<file path="config.mk">
export PLATFORM = asap7
export DESIGN_NAME = ir_fetch_flat
export DESIGN_NICKNAME = d
export VERILOG_FILES = /design/src/rtl/ir_fetch_if.sv /design/src/rtl/ir_fetch.sv /design/src/flat_wrapper.sv
export SDC_FILE = /design/constraint.sdc
export NUM_CORES = 1
export LEC_CHECK = 0
export ABC_AREA = 1
export BUFFER_PORTS_ARGS = -buffer_cell BUFx2_ASAP7_75t_R
export CORE_ASPECT_RATIO = 1.5
export CORE_UTILIZATION = 60
export CORNER = TC
export DETAILED_ROUTE_END_ITERATION = 16
export PLACE_DENSITY = 0.94
export SLEW_MARGIN = 40
export SYNTH_ARGS = -nofsm -noshare
export SYNTH_HDL_FRONTEND = slang
export SYNTH_SLANG_ARGS = --single-unit
</file>
<file path="constraint.sdc">
# times in ps, capacitances in fF
create_clock -name clk_sys -period 900 [get_ports clk_sys]
set_input_delay 45 -clock clk_sys [delete_from_list [all_inputs] [get_ports clk_sys]]
set_output_delay 45 -clock clk_sys [all_outputs]
set_load 5 [all_outputs]
</file>
<file path="src/rtl/ir_fetch_if.sv">
// Bus bundle for ir_fetch: memory read port, flush control and decoder issue port.
// master = fetch sequencer side, slave = memory/decoder environment side.
interface ir_fetch_if;
    logic        flush;
    logic [15:0] new_ic;
    logic        mem_req;
    logic [15:0] mem_ad;
    logic        mem_ack;
    logic [15:0] mem_dt;
    logic [15:0] w;
    logic [15:0] arg;
    logic        two_word;
    logic        ins_valid;
    logic        ins_ready;
    logic        w_ir;
    logic [15:0] ic;
    logic        alarm;

    modport master (
        input  flush, new_ic, mem_ack, mem_dt, ins_ready,
        output mem_req, mem_ad, w, arg, two_word, ins_valid, w_ir, ic, alarm
    );

    modport slave (
        output flush, new_ic, mem_ack, mem_dt, ins_ready,
        input  mem_req, mem_ad, w, arg, two_word, ins_valid, w_ir, ic, alarm
    );
endinterface

</file>
<file path="src/rtl/ir_fetch.sv">
// Instruction fetch sequencer: prefetches words at IC into a circular FIFO and issues one- or
// two-word instructions to the decoder. Define IR_FETCH_TIMEOUT_EN for the memory timeout alarm.
module ir_fetch #(
    parameter int unsigned DEPTH   = 4,
    parameter int unsigned TIMEOUT = 15
) (
    input logic        clk_sys,
    input logic        clr_n,
    ir_fetch_if.master bus
);
    localparam int unsigned AW = $clog2(DEPTH);
    localparam int unsigned CW = AW + 1;

    typedef enum logic [0:0] {StIdle, StReq} state_e;

    state_e        state_q, state_d;
    logic [15:0]   buf_q [DEPTH];
    logic [AW-1:0] wr_ptr_q, wr_ptr_d;
    logic [AW-1:0] rd_ptr_q, rd_ptr_d;
    logic [CW-1:0] count_q, count_d;
    logic [15:0]   fa_q, fa_d;
    logic [15:0]   ic_q, ic_d;
    logic          run_q, run_d;
    logic          alarm_q, alarm_d;
`ifdef IR_FETCH_TIMEOUT_EN
    logic [3:0]    tmo_q, tmo_d;
`else
    logic [31:0]   unused_timeout;
    assign unused_timeout = TIMEOUT;
`endif

    logic [15:0]   head, head_nx;
    logic          nonempty, two_word, ins_valid, xfer, push;

    assign head      = buf_q[rd_ptr_q];
    assign head_nx   = buf_q[rd_ptr_q + AW'(1)];
    assign nonempty  = (count_q != '0);
    // IR[13:15] in MSB-first numbering are the three low bits
    assign two_word  = nonempty && (head[2:0] == 3'b000);
    assign ins_valid = nonempty && (!two_word || (count_q >= CW'(2)));
    assign xfer      = ins_valid && bus.ins_ready;
    // Acks are only taken for a request that is live and not being flushed
    assign push      = bus.mem_ack && (state_q == StReq) && !bus.flush;

    always_comb begin
        state_d  = state_q;
        wr_ptr_d = wr_ptr_q;
        rd_ptr_d = rd_ptr_q;
        count_d  = count_q;
        fa_d     = fa_q;
        ic_d     = ic_q;
        run_d    = run_q;
        alarm_d  = alarm_q;
`ifdef IR_FETCH_TIMEOUT_EN
        tmo_d    = tmo_q;
`endif

        if (xfer) begin
            rd_ptr_d = rd_ptr_q + (two_word ? AW'(2) : AW'(1));
            ic_d     = ic_q + (two_word ? 16'd2 : 16'd1);
            count_d  = count_d - (two_word ? CW'(2) : CW'(1));
        end
        if (push) begin
            wr_ptr_d = wr_ptr_q + AW'(1);
            count_d  = count_d + CW'(1);
            fa_d     = fa_q + 16'd1;
        end

        case (state_q)
            StIdle: begin
                if (run_q && !alarm_q && (count_d < CW'(DEPTH))) begin
                    state_d = StReq;
`ifdef IR_FETCH_TIMEOUT_EN
                    tmo_d   = '0;
`endif
                end
            end
            StReq: begin
                if (push) begin
`ifdef IR_FETCH_TIMEOUT_EN
                    tmo_d = '0;
`endif
                    if (count_d == CW'(DEPTH)) state_d = StIdle;
                end else begin
`ifdef IR_FETCH_TIMEOUT_EN
                    if (tmo_q == 4'(TIMEOUT - 1)) begin
                        alarm_d = 1'b1;
                        state_d = StIdle;
                    end else begin
                        tmo_d = tmo_q + 4'd1;
                    end
`endif
                end
            end
            default: state_d = StIdle;
        endcase

        // A live request is dropped for one cycle so the stale ack cannot be mistaken for new data
        if (bus.flush) begin
            wr_ptr_d = '0;
            rd_ptr_d = '0;
            count_d  = '0;
            fa_d     = bus.new_ic;
            ic_d     = bus.new_ic;
            run_d    = 1'b1;
            alarm_d  = 1'b0;
            state_d  = (state_q == StReq) ? StIdle : StReq;
`ifdef IR_FETCH_TIMEOUT_EN
            tmo_d    = '0;
`endif
        end
    end

    always_ff @(posedge clk_sys or negedge clr_n) begin
        if (!clr_n) begin
            state_q  <= StIdle;
            wr_ptr_q <= '0;
            rd_ptr_q <= '0;
            count_q  <= '0;
            fa_q     <= '0;
            ic_q     <= '0;
            run_q    <= 1'b0;
            alarm_q  <= 1'b0;
`ifdef IR_FETCH_TIMEOUT_EN
            tmo_q    <= '0;
`endif
            for (int unsigned i = 0; i < DEPTH; i++) buf_q[i] <= '0;
        end else begin
            state_q  <= state_d;
            wr_ptr_q <= wr_ptr_d;
            rd_ptr_q <= rd_ptr_d;
            count_q  <= count_d;
            fa_q     <= fa_d;
            ic_q     <= ic_d;
            run_q    <= run_d;
            alarm_q  <= alarm_d;
`ifdef IR_FETCH_TIMEOUT_EN
            tmo_q    <= tmo_d;
`endif
            if (push) buf_q[wr_ptr_q] <= bus.mem_dt;
        end
    end

    assign bus.mem_req   = (state_q == StReq);
    assign bus.mem_ad    = fa_q;
    assign bus.w         = head;
    assign bus.arg       = head_nx;
    assign bus.two_word  = two_word;
    assign bus.ins_valid = ins_valid;
    assign bus.w_ir      = xfer;
    assign bus.ic        = ic_q;
    assign bus.alarm     = alarm_q;
endmodule

</file>
<file path="src/flat_wrapper.sv">
// flat-port wrapper written by rule: the top's interface ports become plain ports
module ir_fetch_flat 
#(
    parameter int unsigned DEPTH   = 4,
    parameter int unsigned TIMEOUT = 15
)
  (clk_sys, clr_n, bus_flush, bus_new_ic, bus_mem_ack, bus_mem_dt, bus_ins_ready, bus_mem_req, bus_mem_ad, bus_w, bus_arg, bus_two_word, bus_ins_valid, bus_w_ir, bus_ic, bus_alarm);
  ir_fetch_if bus_i ();
  input logic clk_sys;
  input logic clr_n;
  input wire logic [$bits(bus_i.flush)-1:0] bus_flush;
  input wire logic [$bits(bus_i.new_ic)-1:0] bus_new_ic;
  input wire logic [$bits(bus_i.mem_ack)-1:0] bus_mem_ack;
  input wire logic [$bits(bus_i.mem_dt)-1:0] bus_mem_dt;
  input wire logic [$bits(bus_i.ins_ready)-1:0] bus_ins_ready;
  output wire logic [$bits(bus_i.mem_req)-1:0] bus_mem_req;
  output wire logic [$bits(bus_i.mem_ad)-1:0] bus_mem_ad;
  output wire logic [$bits(bus_i.w)-1:0] bus_w;
  output wire logic [$bits(bus_i.arg)-1:0] bus_arg;
  output wire logic [$bits(bus_i.two_word)-1:0] bus_two_word;
  output wire logic [$bits(bus_i.ins_valid)-1:0] bus_ins_valid;
  output wire logic [$bits(bus_i.w_ir)-1:0] bus_w_ir;
  output wire logic [$bits(bus_i.ic)-1:0] bus_ic;
  output wire logic [$bits(bus_i.alarm)-1:0] bus_alarm;
  assign bus_i.flush = bus_flush;
  assign bus_i.new_ic = bus_new_ic;
  assign bus_i.mem_ack = bus_mem_ack;
  assign bus_i.mem_dt = bus_mem_dt;
  assign bus_i.ins_ready = bus_ins_ready;
  assign bus_mem_req = bus_i.mem_req;
  assign bus_mem_ad = bus_i.mem_ad;
  assign bus_w = bus_i.w;
  assign bus_arg = bus_i.arg;
  assign bus_two_word = bus_i.two_word;
  assign bus_ins_valid = bus_i.ins_valid;
  assign bus_w_ir = bus_i.w_ir;
  assign bus_ic = bus_i.ic;
  assign bus_alarm = bus_i.alarm;
  ir_fetch #(.DEPTH(DEPTH), .TIMEOUT(TIMEOUT)) u_core (.clk_sys(clk_sys), .clr_n(clr_n), .bus(bus_i));
endmodule
</file>
**Word-level counts from Yosys, hierarchy flattened**

Index checks and enable logic that the tools add are counted.

- Bitwise gates (word level): 4
- Eq/ne operators: 1
- Reduce and logical (&&, ||, !) cells: 14
- Mux-type cells: 29
- $lt $le $gt $ge: 6
- $add $sub $neg: 7

Operators with widths:

| kind | number |
|---|---|
| $mux W16 | 9 |
| $bmux W16 S2 | 2 |
| $bwmux W64 | 1 |
| $demux W16 S2 | 1 |
| $add A16 B1 Y16 const B | 1 |
| $add A16 B16 Y16 | 1 |
| $mux W2 | 7 |
| $ge A3 B3 Y1 const B | 3 |
| $mux W3 | 3 |
| $not A2 Y3 | 3 |
| $logic_and A1 B1 Y1 | 7 |
| $mux W1 | 5 |
| $add A2 B1 Y2 const B | 2 |
| $reduce_bool A2 Y1 | 2 |
| $add A3 B1 Y3 const B | 1 |
| $eq A3 B3 Y1 const B | 1 |
| $ge A3 B2 Y1 const B | 1 |
| $logic_not A3 Y1 | 1 |
| $lt A3 B1 Y1 const B | 1 |
| $lt A3 B3 Y1 const B | 1 |
| $reduce_bool A3 Y1 | 1 |
| $sub A3 B3 Y3 | 1 |
| $add A2 B2 Y2 | 1 |
| $logic_not A1 Y1 | 2 |
| other kinds (3) | 3 |

- Output and inout port bits: 69
- Bits in registers: 105

**Logic depth before layout (Yosys ltp)**

Gate-level depths: netlist of the first run.

- Depth in word-level cells: 18
- Depth in mapped cells: 15
- Mapped depth without buffers: 13

**Worst setup path before layout of the first run**

OpenSTA, ideal clock, no wires.

- Kind: reg2reg
- Start: reg u_core.rd_ptr_q[1]
- End: reg u_core.state_q (netlist: u_core.bus.mem_req)
- Required time: 874.2 ps
- Buffers on the path: 1
- Stages on the path, launching flop included: 14
- Clock period less this slack: 365.3 ps
- Data arrival time: 339.5 ps
- Slack: 534.7 ps
- Library setup time: 25.8 ps
- Path through: DFFASRHQNx1 > BUFx12f > INVx5 > NOR2x1 > NOR2x1 > OAI22x1 > OAI21x1 > AOI21x1 > INVx4 > NAND2x1 > AOI21x1 > NAND2x1 > OAI21x1 > OAI21x1

- Word-level cells in the longest chain between the ends: 18
- Elaborated cells between the ends (all ways): 23
- Classes of those cells: add/sub (2); order compare (1); eq/ne (1); mux (11); bitwise (1); reduce/logical (7)

Ends and longest elaborated chain:

| what | RTL line | text |
|---|---|---|
| from (decl) | ir_fetch.sv:19 | `logic [AW-1:0] rd_ptr_q, rd_ptr_d;` |
| from (signal assigned) | ir_fetch.sv:131 | `rd_ptr_q <= rd_ptr_d;` |
| $not A2 Y3 (implied by the code) * | ir_fetch.sv:35 | `assign head = buf_q[rd_ptr_q];` |
| $bmux W16 S2 * | ir_fetch.sv:35 |  |
| $mux W16 (implied by the code) * (2 in series) | ir_fetch.sv:35 |  |
| $logic_not A3 Y1 * | ir_fetch.sv:39 | `assign two_word = nonempty && (head[2:0] == 3'b000);` |
| $logic_and A1 B1 Y1 * | ir_fetch.sv:39 |  |
| $logic_not A1 Y1 * | ir_fetch.sv:40 | `assign ins_valid = nonempty && (!two_word \|\| (count_q >= CW'(2)));` |
| $logic_or A1 B1 Y1 * | ir_fetch.sv:40 |  |
| $logic_and A1 B1 Y1 * | ir_fetch.sv:40 |  |
| [... 1 more ...] | n/a |  |
| net bus_w_ir | flat_wrapper.sv:22 | `output wire logic [$bits(bus_i.w_ir)-1:0] bus_w_ir;` |
| [... 1 more ...] | n/a |  |
| $add A3 B1 Y3 | ir_fetch.sv:65 | `count_d = count_d + CW'(1);` |
| $mux W3 * | ir_fetch.sv:63 | `if (push) begin` |
| $lt A3 B3 Y1 / $eq A3 B3 Y1 (equally long branches) | ir_fetch.sv:71, ir_fetch.sv:83 |  |
| $logic_and A1 B1 Y1 / $mux W1 (equally long branches) | ir_fetch.sv:71, ir_fetch.sv:83 |  |
| $mux W1, on equally long branches | ir_fetch.sv:71, ir_fetch.sv:79 |  |
| $pmux W1 S2 * | ir_fetch.sv:69 | `case (state_q)` |
| $mux W1 * | ir_fetch.sv:99 | `if (bus.flush) begin` |
| net u_core.state_d | ir_fetch.sv:16 | `state_e state_q, state_d;` |
| to (signal assigned) | ir_fetch.sv:116 | `state_q <= StIdle;` |
| to (signal assigned) | ir_fetch.sv:129 | `state_q <= state_d;` |
| to (decl) | ir_fetch.sv:16 |  |

The timed path passes the listed nets; every way through them passes the cells marked *. The select of a mux whose other input is x is not followed.
A chain may end at the register's enable or synchronous reset.

**Final worst setup path of the first run**

- Start: reg u_core.rd_ptr_q[0]
- End: out bus_arg[1]

- Word-level cells in the longest chain between the ends: 5

Ends and longest elaborated chain:

| what | RTL line | text |
|---|---|---|
| $add A2 B1 Y2 | ir_fetch.sv:36 | `assign head_nx = buf_q[rd_ptr_q + AW'(1)];` |
| $not A2 Y3 (implied by the code) | ir_fetch.sv:36 |  |
| $bmux W16 S2 | ir_fetch.sv:36 |  |
| $mux W16 (implied by the code) (2 in series) | ir_fetch.sv:36 |  |
| to (decl) | flat_wrapper.sv:19 | `output wire logic [$bits(bus_i.arg)-1:0] bus_arg;` |

No other way between the ends. The select of a mux whose other input is x is not followed.

==> run_results.csv, run 1 <==
group,metric,value,unit
detailed_routing,antenna_left,0,
detailed_routing,wl_m3,1.04,mm
setup_path,end_kind,"output pin",
final_layout,stdcell_area,110,um2
floorplanning,die_y,17.3,um
setup_path,startpoint,"u_core.rd_ptr_q[0]",
setup_path,crit_path_max_fanout,22,
setup_path,rr_startpoint,"u_core.rd_ptr_q[0]",
sta,worstMarginPinSlew,160,ps
final_layout,n_antenna_cell,0,
power,switchingPower,0.180,mW
power,swShare,40.5,%
detailed_routing,vias,6795,
detailed_routing,dr.pass1.iters,4,
logic_synthesis,syn-cell-area,93.1,um2
place,hpwl,1.37,mm
detailed_routing,top_layer,"M5",
sta,rsz0062_at_grt,"no",
clock_network,clock_latency,67,ps
floorplanning,start_util,61.0,%
clock_network,cts_tree,"built",
sta,fin_setup_tns,0,ps
power,pwr-share-comb,43.8,%
detailed_routing,wl,1.88,mm
power,p_int,0.264,mW
logic_synthesis,yosysWarningCount,1,
power,power_density,4030,nW/um2
detailed_routing,initialDrtViolationCount,196,
floorplanning,placementRows,56,
final_layout,drive_above_1_share,27.6,%
setup_path,startpoint_type,"register",
place,gp_congestion,0.545,
final_layout,syn2layout_area_growth,18.1,%
place,placement.io_buffers,104,
detailed_routing,drc,0,
floorplanning,num_io_pins,106,
logic_synthesis,synth_cell_types,35,
clock_network,cts.sinks,105,
setup_path,crit_arrival,547,ps
logic_synthesis,avgSynthCellArea,0.139,um2
clock_network,clk_pin_slew_worst_paths,32,ps
final_layout,final_cell_mix,"BUFx2 (122), AO21x1 (116), NOR2x1 (115)",
final_layout,final_common_cell,"BUFx2",
final_layout,final_nets,921,
detailed_routing,wl_m2,574,um
place,post_dp_cell_area,106,um2
floorplanning,die_x,12.2,um
global_routing,grt_pass1_vias,6440,
sta,relSlewSlack,50.0,%
global_routing,grt_pass1_wl,3.10,mm
floorplanning,die_area,210,um2
setup_path,path_class,"reg2out",
power,pwr-share-clk,16.8,%
logic_synthesis,synthCells,672,
sta,period_needed,592,ps
clock_network,clockRootBuffer,"BUFx4",
clock_network,h-tree-depth,3,
logic_synthesis,yosys_register_bits,105,
clock_network,numCtsBuffers,9,
logic_synthesis,ys_seq_area_share,42.8,%
power,seq_power_share,39.4,%
floorplanning,core_area,153,um2
global_routing,grtUsageTotal,11.0,%
power,cellLeakagePower,71.8,nW
setup_path,worstPathRequired,855,ps
global_routing,gr-total-overflow,0,
run,drv_cap,0,
sta,fin_skew,5.57,ps
power,vdd_ir_drop_max,1930,uV
clock_network,postCtsSetupBuffers,0,
detailed_routing,wire_per_inst,1.88,um
detailed_routing,route.m4.wl,227,um
detailed_routing,viasPerCell,6.79,
sta,period_share,65.7,%
hold_path,hold_class,"in2async",
sta,hold_viol_final,0,
sta,setup_viol,0,
clock_network,cts_buffer_depth,2,
run_status,status,"completed",
sta,drv_slew,0,
sta,fmax,1690,MHz
global_routing,grt_max_degree,62,
==> critical path, stage by stage (launching register included) <==
cell	delay (ps)
DFFASRHQNx1	113
BUFx3	67
INVx5	37
NOR2x1	79
NOR2x1	66
OA211x2	59
AOI221x1	18
BUFx2	36
==> registers in the layout, summed over array words and instances (netlist names) <==
register and flops:
u_core.wr_ptr_q 2, u_core.count_q 3, u_core.bus.mem_ad 16, u_core.rd_ptr_q 2, u_core.bus.ic 16, u_core.bus.mem_req 1, u_core.run_q 1, u_core.buf_q 64
==> final timing paths <==
kind	to	slack, ps	cells past startpoint
worst max-delay path	bus_arg[1]	308	7
worst min-delay path	u_core.buf_q[10]	3	2
worst max register to register	u_core.count_q[1]	408	12
worst min register to register	u_core.run_q	60	1
max in group asynchronous	u_core.count_q[2]	737	5
min in group clk_sys	u_core.bus.mem_ad[15]	10	4
==> per-stage QoR <==
step | hold WS, ps | setup slack, ps | std cells | util, % | power, mW
after detailed placement | 61.5 | 391 | 965 | 69.6 | 0.370
after CTS | 0.337 | 314 | 998 | 71.5 | 0.442
after global placement | 59.2 | 320 | 962 | 69.4 | 0.367
after floorplan | 23.8 | 535 | 776 | - | 0.330
after global routing | 3.24 | 289 | 1001 | 72.0 | 0.458
final | 3.15 | 308 | 1001 | 72.0 | 0.444
==> logic make-up after synthesis <==
logic type	count (synthesis)	share of synthesized area, %
other	2	0.0940
AOI/OAI and AO/OA	234	27.1
buffers and inverters	117	7.38
and+or+nand+nor	196	19.6
DFF	105	42.8
xor gates and xnor gates	18	3.10
==> synth_stat cells, drive strengths merged <==
| cell type | count | area, um2 |
|---|---|---|
| NOR2 | 119 | 10.6 |
| AO21 | 116 | 10.1 |
| DFFASRHQN | 105 | 39.8 |
| INV | 82 | 3.85 |
| BUF | 35 | 3.02 |
| OAI21 | 34 | 3.97 |
| OA21 | 27 | 2.76 |
| NAND2 | 26 | 2.27 |
| AND2 | 21 | 1.90 |
| AO221 | 18 | 2.62 |
| XOR2 | 18 | 2.89 |
| AND3 | 13 | 1.15 |
| OA211 | 10 | 1.17 |
| AOI21 | 9 | 1.05 |
| AOI221 | 9 | 1.84 |
| NAND3 | 7 | 1.12 |
| OA22 | 6 | 0.875 |
| AND4 | 4 | 0.408 |
| OR3 | 4 | 0.350 |
| AO22 | 2 | 0.262 |
| OAI22 | 2 | 0.292 |
| AO31 | 1 | 0.233 |
| NOR3 | 1 | 0.292 |
| OR2 | 1 | 0.0875 |
| TIEHI | 1 | 0.0437 |
| TIELO | 1 | 0.0437 |
==> power groups by stage <==
stage | Sequential [mW] | Combinational (mW) | Clock, mW
floorplan | 0.175 | 0.155 | 0
global route | 0.176 | 0.203 | 0.0788
detailed placement | 0.178 | 0.191 | 0
CTS | 0.175 | 0.193 | 0.0746
global placement | 0.178 | 0.189 | 0
finish | 0.175 | 0.194 | 0.0747
==> routing by layer <==
metal / track usage [%] / up-vias
M7: 0 / -
M6: 0 / 0
M5: 2.06 / 0
M4: 3.07 / 48
M3: 24.9 / 490
M2: 23.4 / 3698
M1: - / 2559
==> final cells by class <==
cell class,count,area [um2]
multi-input combinational,448,46.3
clock buffer,11,1.20
sequential,105,39.8
clock inverter,5,0.467
tap,112,3.27
inverter,82,3.85
timing repair buffer,132,10.4
tie,106,4.64
fill,776,42.7
==> timing repair <==
item,in CTS,in global routing
endpoints found under the hold margin,96,4
hold buffers,17,1
resized for setup,0,0
Power figures use the tool's default switching activity.
==> inputs of run 2 (changes only) <==
CORE_UTILIZATION = 58   (was 60)
PLACE_DENSITY = 0.92   (was 0.94)
clock period = 620 ps   (was 900 ps; I/O delays follow)
==> run 2 against run 1 <==
- core utilization down 1.7 points
- via count increased by 3.2%
- register-to-register slack got worse by 210 ps
- combinational power grew 47%
- cell count rose by 2.3%
- clock power rose by 54%
- critical path type unchanged
- critical endpoint unchanged
- largest cell class unchanged
- highest routed layer unchanged
==> run_results.csv, run 2 (synthesis gave the netlist of run 1 again) <==
group,metric,value,unit
global_routing,grt_pass1_wl,3.12,mm
place,placement.io_buffers,104,
final_layout,drive_above_1_share,29.2,%
place,placedCellCount,967,
sta,hold_viol_final,0,
power,seq_power_share,38.7,%
power,pwr-share-comb,43.6,%
setup_path,crit_path_max_fanout,32,
run,drv_cap,0,
clock_network,clock_latency,67,ps
setup_path,end_kind,"output pin",
sta,worstMarginPinSlew,165,ps
sta,period_share,82.8,%
floorplanning,die_area,216,um2
floorplanning,die_x,12.3,um
setup_path,worstRegToRegCells,11,
detailed_routing,antenna_left,0,
clock_network,cts.sinks,105,
sta,fin_setup_tns,0,ps
final_layout,final_nets,942,
power,p_int,0.392,mW
clock_network,clockRootBuffer,"BUFx4",
power,cellLeakagePower,72.8,nW
floorplanning,core_area,159,um2
final_layout,final_common_cell,"BUFx2",
final_layout,syn2layout_area_growth,19.8,%
setup_path,path_class,"reg2out",
clock_network,clk_pin_slew_worst_paths,31,ps
clock_network,cts_tree,"built",
final_layout,fillers,750,
floorplanning,num_io_pins,106,
sta,period_needed,513,ps
power,switchingPower,0.261,mW
clock_network,postCtsSetupBuffers,0,
sta,rsz0062_at_grt,"no",
detailed_routing,dr.pass1.iters,4,
place,gp_congestion,0.538,
sta,fmax,1950,MHz
setup_path,startpoint_type,"register",
detailed_routing,drc,0,
hold_path,hold_path_depth,3,
place,hpwl,1.41,mm
setup_path,worstPathRequired,589,ps
sta,relSlewSlack,48.6,%
sta,drv_slew,0,
global_routing,grt_max_degree,45,
final_layout,regMostFlops,"u_core.buf_q",
sta,timing.hold.ws,2.23,ps
power,swShare,39.9,%
power,power_density,5850,nW/um2
place,place_ws,186,ps
global_routing,grt_pass1_vias,6746,
final_layout,largest_reg_flops,64,
power,vdd_ir_drop_max,2590,uV
setup_path,crit_arrival,482,ps
clock_network,cts_buffer_depth,2,
final_layout,final_cell_mix,"BUFx2 (144), AO21x1 (116), NOR2x1 (115)",
clock_network,h-tree-depth,3,
sta,setup_ws,107,ps
detailed_routing,wire_per_inst,1.88,um
floorplanning,placementRows,57,
floorplanning,die_y,17.5,um
power,pwr-share-clk,17.7,%
final_layout,final_util,70.3,%
detailed_routing,initialDrtViolationCount,190,
hold_path,hold_class,"in2reg",
floorplanning,start_util,58.6,%
run_status,status,"completed",
final_layout,layout.cells.non_filler,1024,
detailed_routing,viasPerCell,6.85,
final_layout,n_antenna_cell,0,
sta,fin_skew,5.26,ps
clock_network,numCtsBuffers,9,
global_routing,gr-total-overflow,0,
global_routing,grtUsageTotal,11.0,%
sta,setup_viol,0,
detailed_routing,wl,1.92,mm
detailed_routing,vias,7014,
[run 2: power by group through the flow]
| stage | registers, mW | logic [mW] | clock network [mW] |
|---|---|---|---|
| floorplan | 0.253 | 0.225 | 0 |
| finish | 0.253 | 0.285 | 0.115 |
| CTS | 0.252 | 0.284 | 0.116 |
| detailed placement | 0.258 | 0.280 | 0 |
| global route | 0.255 | 0.297 | 0.121 |
| global placement | 0.258 | 0.276 | 0 |
[run 2: critical path: stages, from the launching register on]
cell	delay, ps
DFFASRHQNx1	79
BUFx3	61
NOR2x1	91
NOR2x1	64
OA211x2	58
AOI221x1	18
BUFx2	36
[run 2: layout make-up]
type                            count  area (um2)  area share [%]
Multi-Input combinational cell    448        46.3            41.5
Sequential cell                   105        39.8            35.7
Timing Repair Buffer              153        11.8            10.5
Tie cell                          106        4.64            4.16
Inverter                           82        3.85            3.45
Tap cell                          114        3.32            2.98
Clock buffer                       12        1.44            1.29
Clock inverter                      4       0.423           0.379
[run 2: final timing paths]
path	startpoint	to	slack, ps
max	u_core.rd_ptr_q[0]	bus_arg[1]	107
min	bus_mem_dt[7]	u_core.buf_q[23]	2
max reg2reg	u_core.rd_ptr_q[1]	u_core.count_q[1]	194
min reg2reg	u_core.run_q	u_core.run_q	58
max in group asynchronous	clr_n	u_core.bus.ic[5]	550
min in group asynchronous	clr_n	u_core.buf_q[58]	9
[run 2: repair_timing]
item | CTS | global route
endpoints found under the setup margin | 0 | 0
resized for setup | 0 | 0
hold endpoints to repair | 97 | 20
hold buffers | 29 | 12
[run 2: per-stage QoR]
step           total power [mW]  cell area, um2
2_1_floorplan             0.479            97.6
3_3_place_gp              0.533             106
3_5_place_dp              0.538             107
4_1_cts                   0.652             111
5_1_grt                   0.673             112
6_report                  0.653             112
[run 2: metal layers]
metal / routed length [um] / GRT usage [%]
M3: 1060 / 25.1
M6: 0 / 0
M5: 56 / 2.57
M2: 591 / 22.5
M4: 213 / 2.94
M7: 0 / 0
==> inputs of run 3 (changes only) <==
ABC_AREA = 0   (was 1)
CORE_UTILIZATION = 53   (was 58)
PLACE_DENSITY = 0.89   (was 0.92)
clock period = 430 ps   (was 620 ps; I/O delays follow)
==> run 3 against run 2 <==
- clock-buffer cell count fell by 3
- clock power rose by 42%
- sequential power rose by 58%
- power rose by 61%
- hold slack improved by 0.16 ps
- largest power group unchanged
==> run_results.csv, run 3 <==
group,metric,value,unit
floorplanning,num_io_pins,106,
sta,relSlewSlack,59.9,%
floorplanning,core_area,176,um2
logic_synthesis,yosys-top-cells-area,"DFFASRHQNx1 (42%), AO21x1 (8.0%), NAND2x1 (8.0%)",
detailed_routing,drc,0,
floorplanning,start_util,53.8,%
final_layout,layout.cells.non_filler,1067,
power,p_int,0.610,mW
sta,setup_viol,0,
logic_synthesis,yosys_register_bits,105,
clock_network,cts.sinks,105,
sta,hold_viol_final,0,
global_routing,grt_pass1_wl,3.10,mm
place,place_ws,24.6,ps
power,power,1.05,mW
clock_network,clockRootBuffer,"BUFx4",
detailed_routing,antenna_left,0,
logic_synthesis,synth.most_common_cell,"DFFASRHQNx1",
setup_path,crit_arrival,470,ps
sta,worstMarginPinSlew,128,ps
final_layout,syn2layout_area_growth,21.9,%
logic_synthesis,synth_cell_types,34,
final_layout,drive_above_1_share,38.9,%
logic_synthesis,synth_common_cells,"DFFASRHQNx1 (105), AO21x1 (86), NAND2x1 (86), INVx1 (73), OA21x2 (52)",
clock_network,cts_buffer_depth,2,
global_routing,gr-total-overflow,0,
clock_network,cts_tree,"built",
run,drv_cap,0,
place,hpwl,1.33,mm
logic_synthesis,syn-cell-area,94.5,um2
detailed_routing,wl,1.96,mm
sta,rsz0062_at_grt,"no",
power,power_density,9150,nW/um2
final_layout,n_antenna_cell,0,
sta,setup_ws,10.4,ps
power,pwr-share-comb,46.7,%
clock_network,h-tree-depth,3,
setup_path,crit_path_max_fanout,26,
floorplanning,die_x,12.9,um
clock_network,numCtsBuffers,9,
detailed_routing,wire_per_inst,1.84,um
logic_synthesis,synth_top_area_share,42.1,%
sta,fmax,2380,MHz
floorplanning,die_area,237,um2
power,switchingPower,0.444,mW
power,pwr-share-clk,15.5,%
logic_synthesis,avgSynthCellArea,0.137,um2
final_layout,seq_area,39.8,um2
logic_synthesis,yosysTopAreaCell,"DFFASRHQNx1",
global_routing,grt_pass1_vias,6555,
power,swShare,42.1,%
detailed_routing,dr.pass1.iters,3,
detailed_routing,initialDrtViolationCount,151,
sta,period_needed,420,ps
floorplanning,die_y,18.4,um
place,placement.io_buffers,104,
clock_network,clk_pin_slew_worst_paths,38,ps
hold_path,hold_class,"in2reg",
final_layout,fillers,902,
setup_path,path_class,"reg2reg",
final_layout,largest_reg_flops,64,
place,placedCellCount,985,
final_layout,final_common_cell,"BUFx2",
sta,fin_skew,6.11,ps
final_layout,final_cell_mix,"BUFx2 (167), DFFASRHQNx1 (105), TIEHIx1 (105)",
power,vdd_ir_drop_max,5410,uV
logic_synthesis,yosysWarningCount,1,
sta,drv_slew,0,
final_layout,multi_input_area,47.6,um2
final_layout,final_nets,979,
setup_path,worstPathRequired,481,ps
power,cellLeakagePower,82.3,nW
detailed_routing,vias,7049,
logic_synthesis,synth-async-reset-ratio,100,%
global_routing,grtUsageTotal,9.92,%
clock_network,clock_latency,69,ps
logic_synthesis,synthCells,689,
place,gp_congestion,0.537,
setup_path,startpoint_type,"register",
sta,fin_setup_tns,0,ps
floorplanning,placementRows,60,
detailed_routing,viasPerCell,6.61,
run_status,status,"completed",
global_routing,grt_max_degree,67,
power,seq_power_share,37.9,%
logic_synthesis,synth_ff_type,"DFFASRHQNx1",
setup_path,end_kind,"register",
final_layout,regMostFlops,"u_core.buf_q",
logic_synthesis,ys_seq_area_share,42.1,%
sta,period_share,97.6,%
==> run 3: changes by cell type after synthesis, sizes merged, moves of 11 or more <==
cell / delta
AO21: -27
AO221: -16
NAND2: +60
NOR2: -79
OA21: +25
OA211: +26
OR2: +20
OR3: +11
XNOR2: +27
XOR2: -16
==> run 3: worst paths after layout <==
check                      cells past startpoint                     to  slack, ps               start
hold / removal                                 4       u_core.buf_q[56]          2       bus_mem_dt[8]
min in group asynchronous                      4  u_core.bus.mem_ad[11]          5               clr_n
max in group asynchronous                      5   u_core.bus.mem_ad[9]        316               clr_n
setup reg to reg                               8      u_core.bus.ic[14]         10  u_core.rd_ptr_q[0]
hold reg to reg                                1           u_core.run_q         54        u_core.run_q
setup / recovery                               8      u_core.bus.ic[14]         10  u_core.rd_ptr_q[0]
==> run 3: layout make-up <==
cell class                 count  area share, %
multi-input combinational    463           41.3
sequential                   105           34.5
timing repair buffer         181           12.1
tie                          106           4.02
tap                          120           3.04
inverter                      76           3.00
clock inverter                 7           1.24
clock buffer                   9          0.797
==> run 3: cell families (layout without fill, tap and decap cells) <==
family,after synthesis,after routing,synth area share [%]
and+or+nand+nor,217,217,20.7
other,2,106,0.0925
buffers and inverters,119,273,7.48
xor gates and xnor gates,29,29,5.03
AOI/OAI and AO/OA,217,217,24.6
DFF,105,105,42.1
==> run 3: through the flow <==
step	hold slack (ps)	utilization [%]	cell area, um2
floorplan	0.337	-	99.1
global placement	51.3	61.2	108
detailed placement	51.4	61.2	108
CTS	0.0494	64.9	114
global route	0.352	65.5	115
finish	2.39	65.5	115
==> run 3: critical path: stages (launching register included) <==
cell,delay [ps]
DFFASRHQNx1,61
BUFx3,38
INVx6,36
AOI211x1,30
OR4x1,53
OAI21x1,54
AND4x1,54
AND5x1,45
AO221x1,23
==> run 3: per-layer routing <==
layer / vias to the layer above / track usage, % / routed length, um
M5: 0 / 2.56 / 56
M3: 430 / 23.0 / 1100
M1: 2678 / - / -
M7: - / 0 / 0
M6: 0 / 0 / 0
M2: 3878 / 19.8 / 601
M4: 63 / 2.53 / 195
==> run 3: repair_timing <==
| action | in CTS | in global routing |
|---|---|---|
| endpoints found under the hold margin | 152 | 9 |
| setup buffers | 0 | 0 |
| endpoints found under the setup margin | 0 | 0 |
| hold buffers | 57 | 7 |
| resized for setup | 0 | 0 |
==> run 3: power by group through the flow <==
| stage | Sequential [mW] | Combinational [mW] | Clock, mW |
|---|---|---|---|
| 3_3_place_gp | 0.407 | 0.471 | 0 |
| 6_report | 0.399 | 0.492 | 0.163 |
| 5_1_grt | 0.404 | 0.512 | 0.172 |
| 2_1_floorplan | 0.398 | 0.391 | 0 |
| 3_5_place_dp | 0.407 | 0.475 | 0 |
| 4_1_cts | 0.399 | 0.486 | 0.164 |
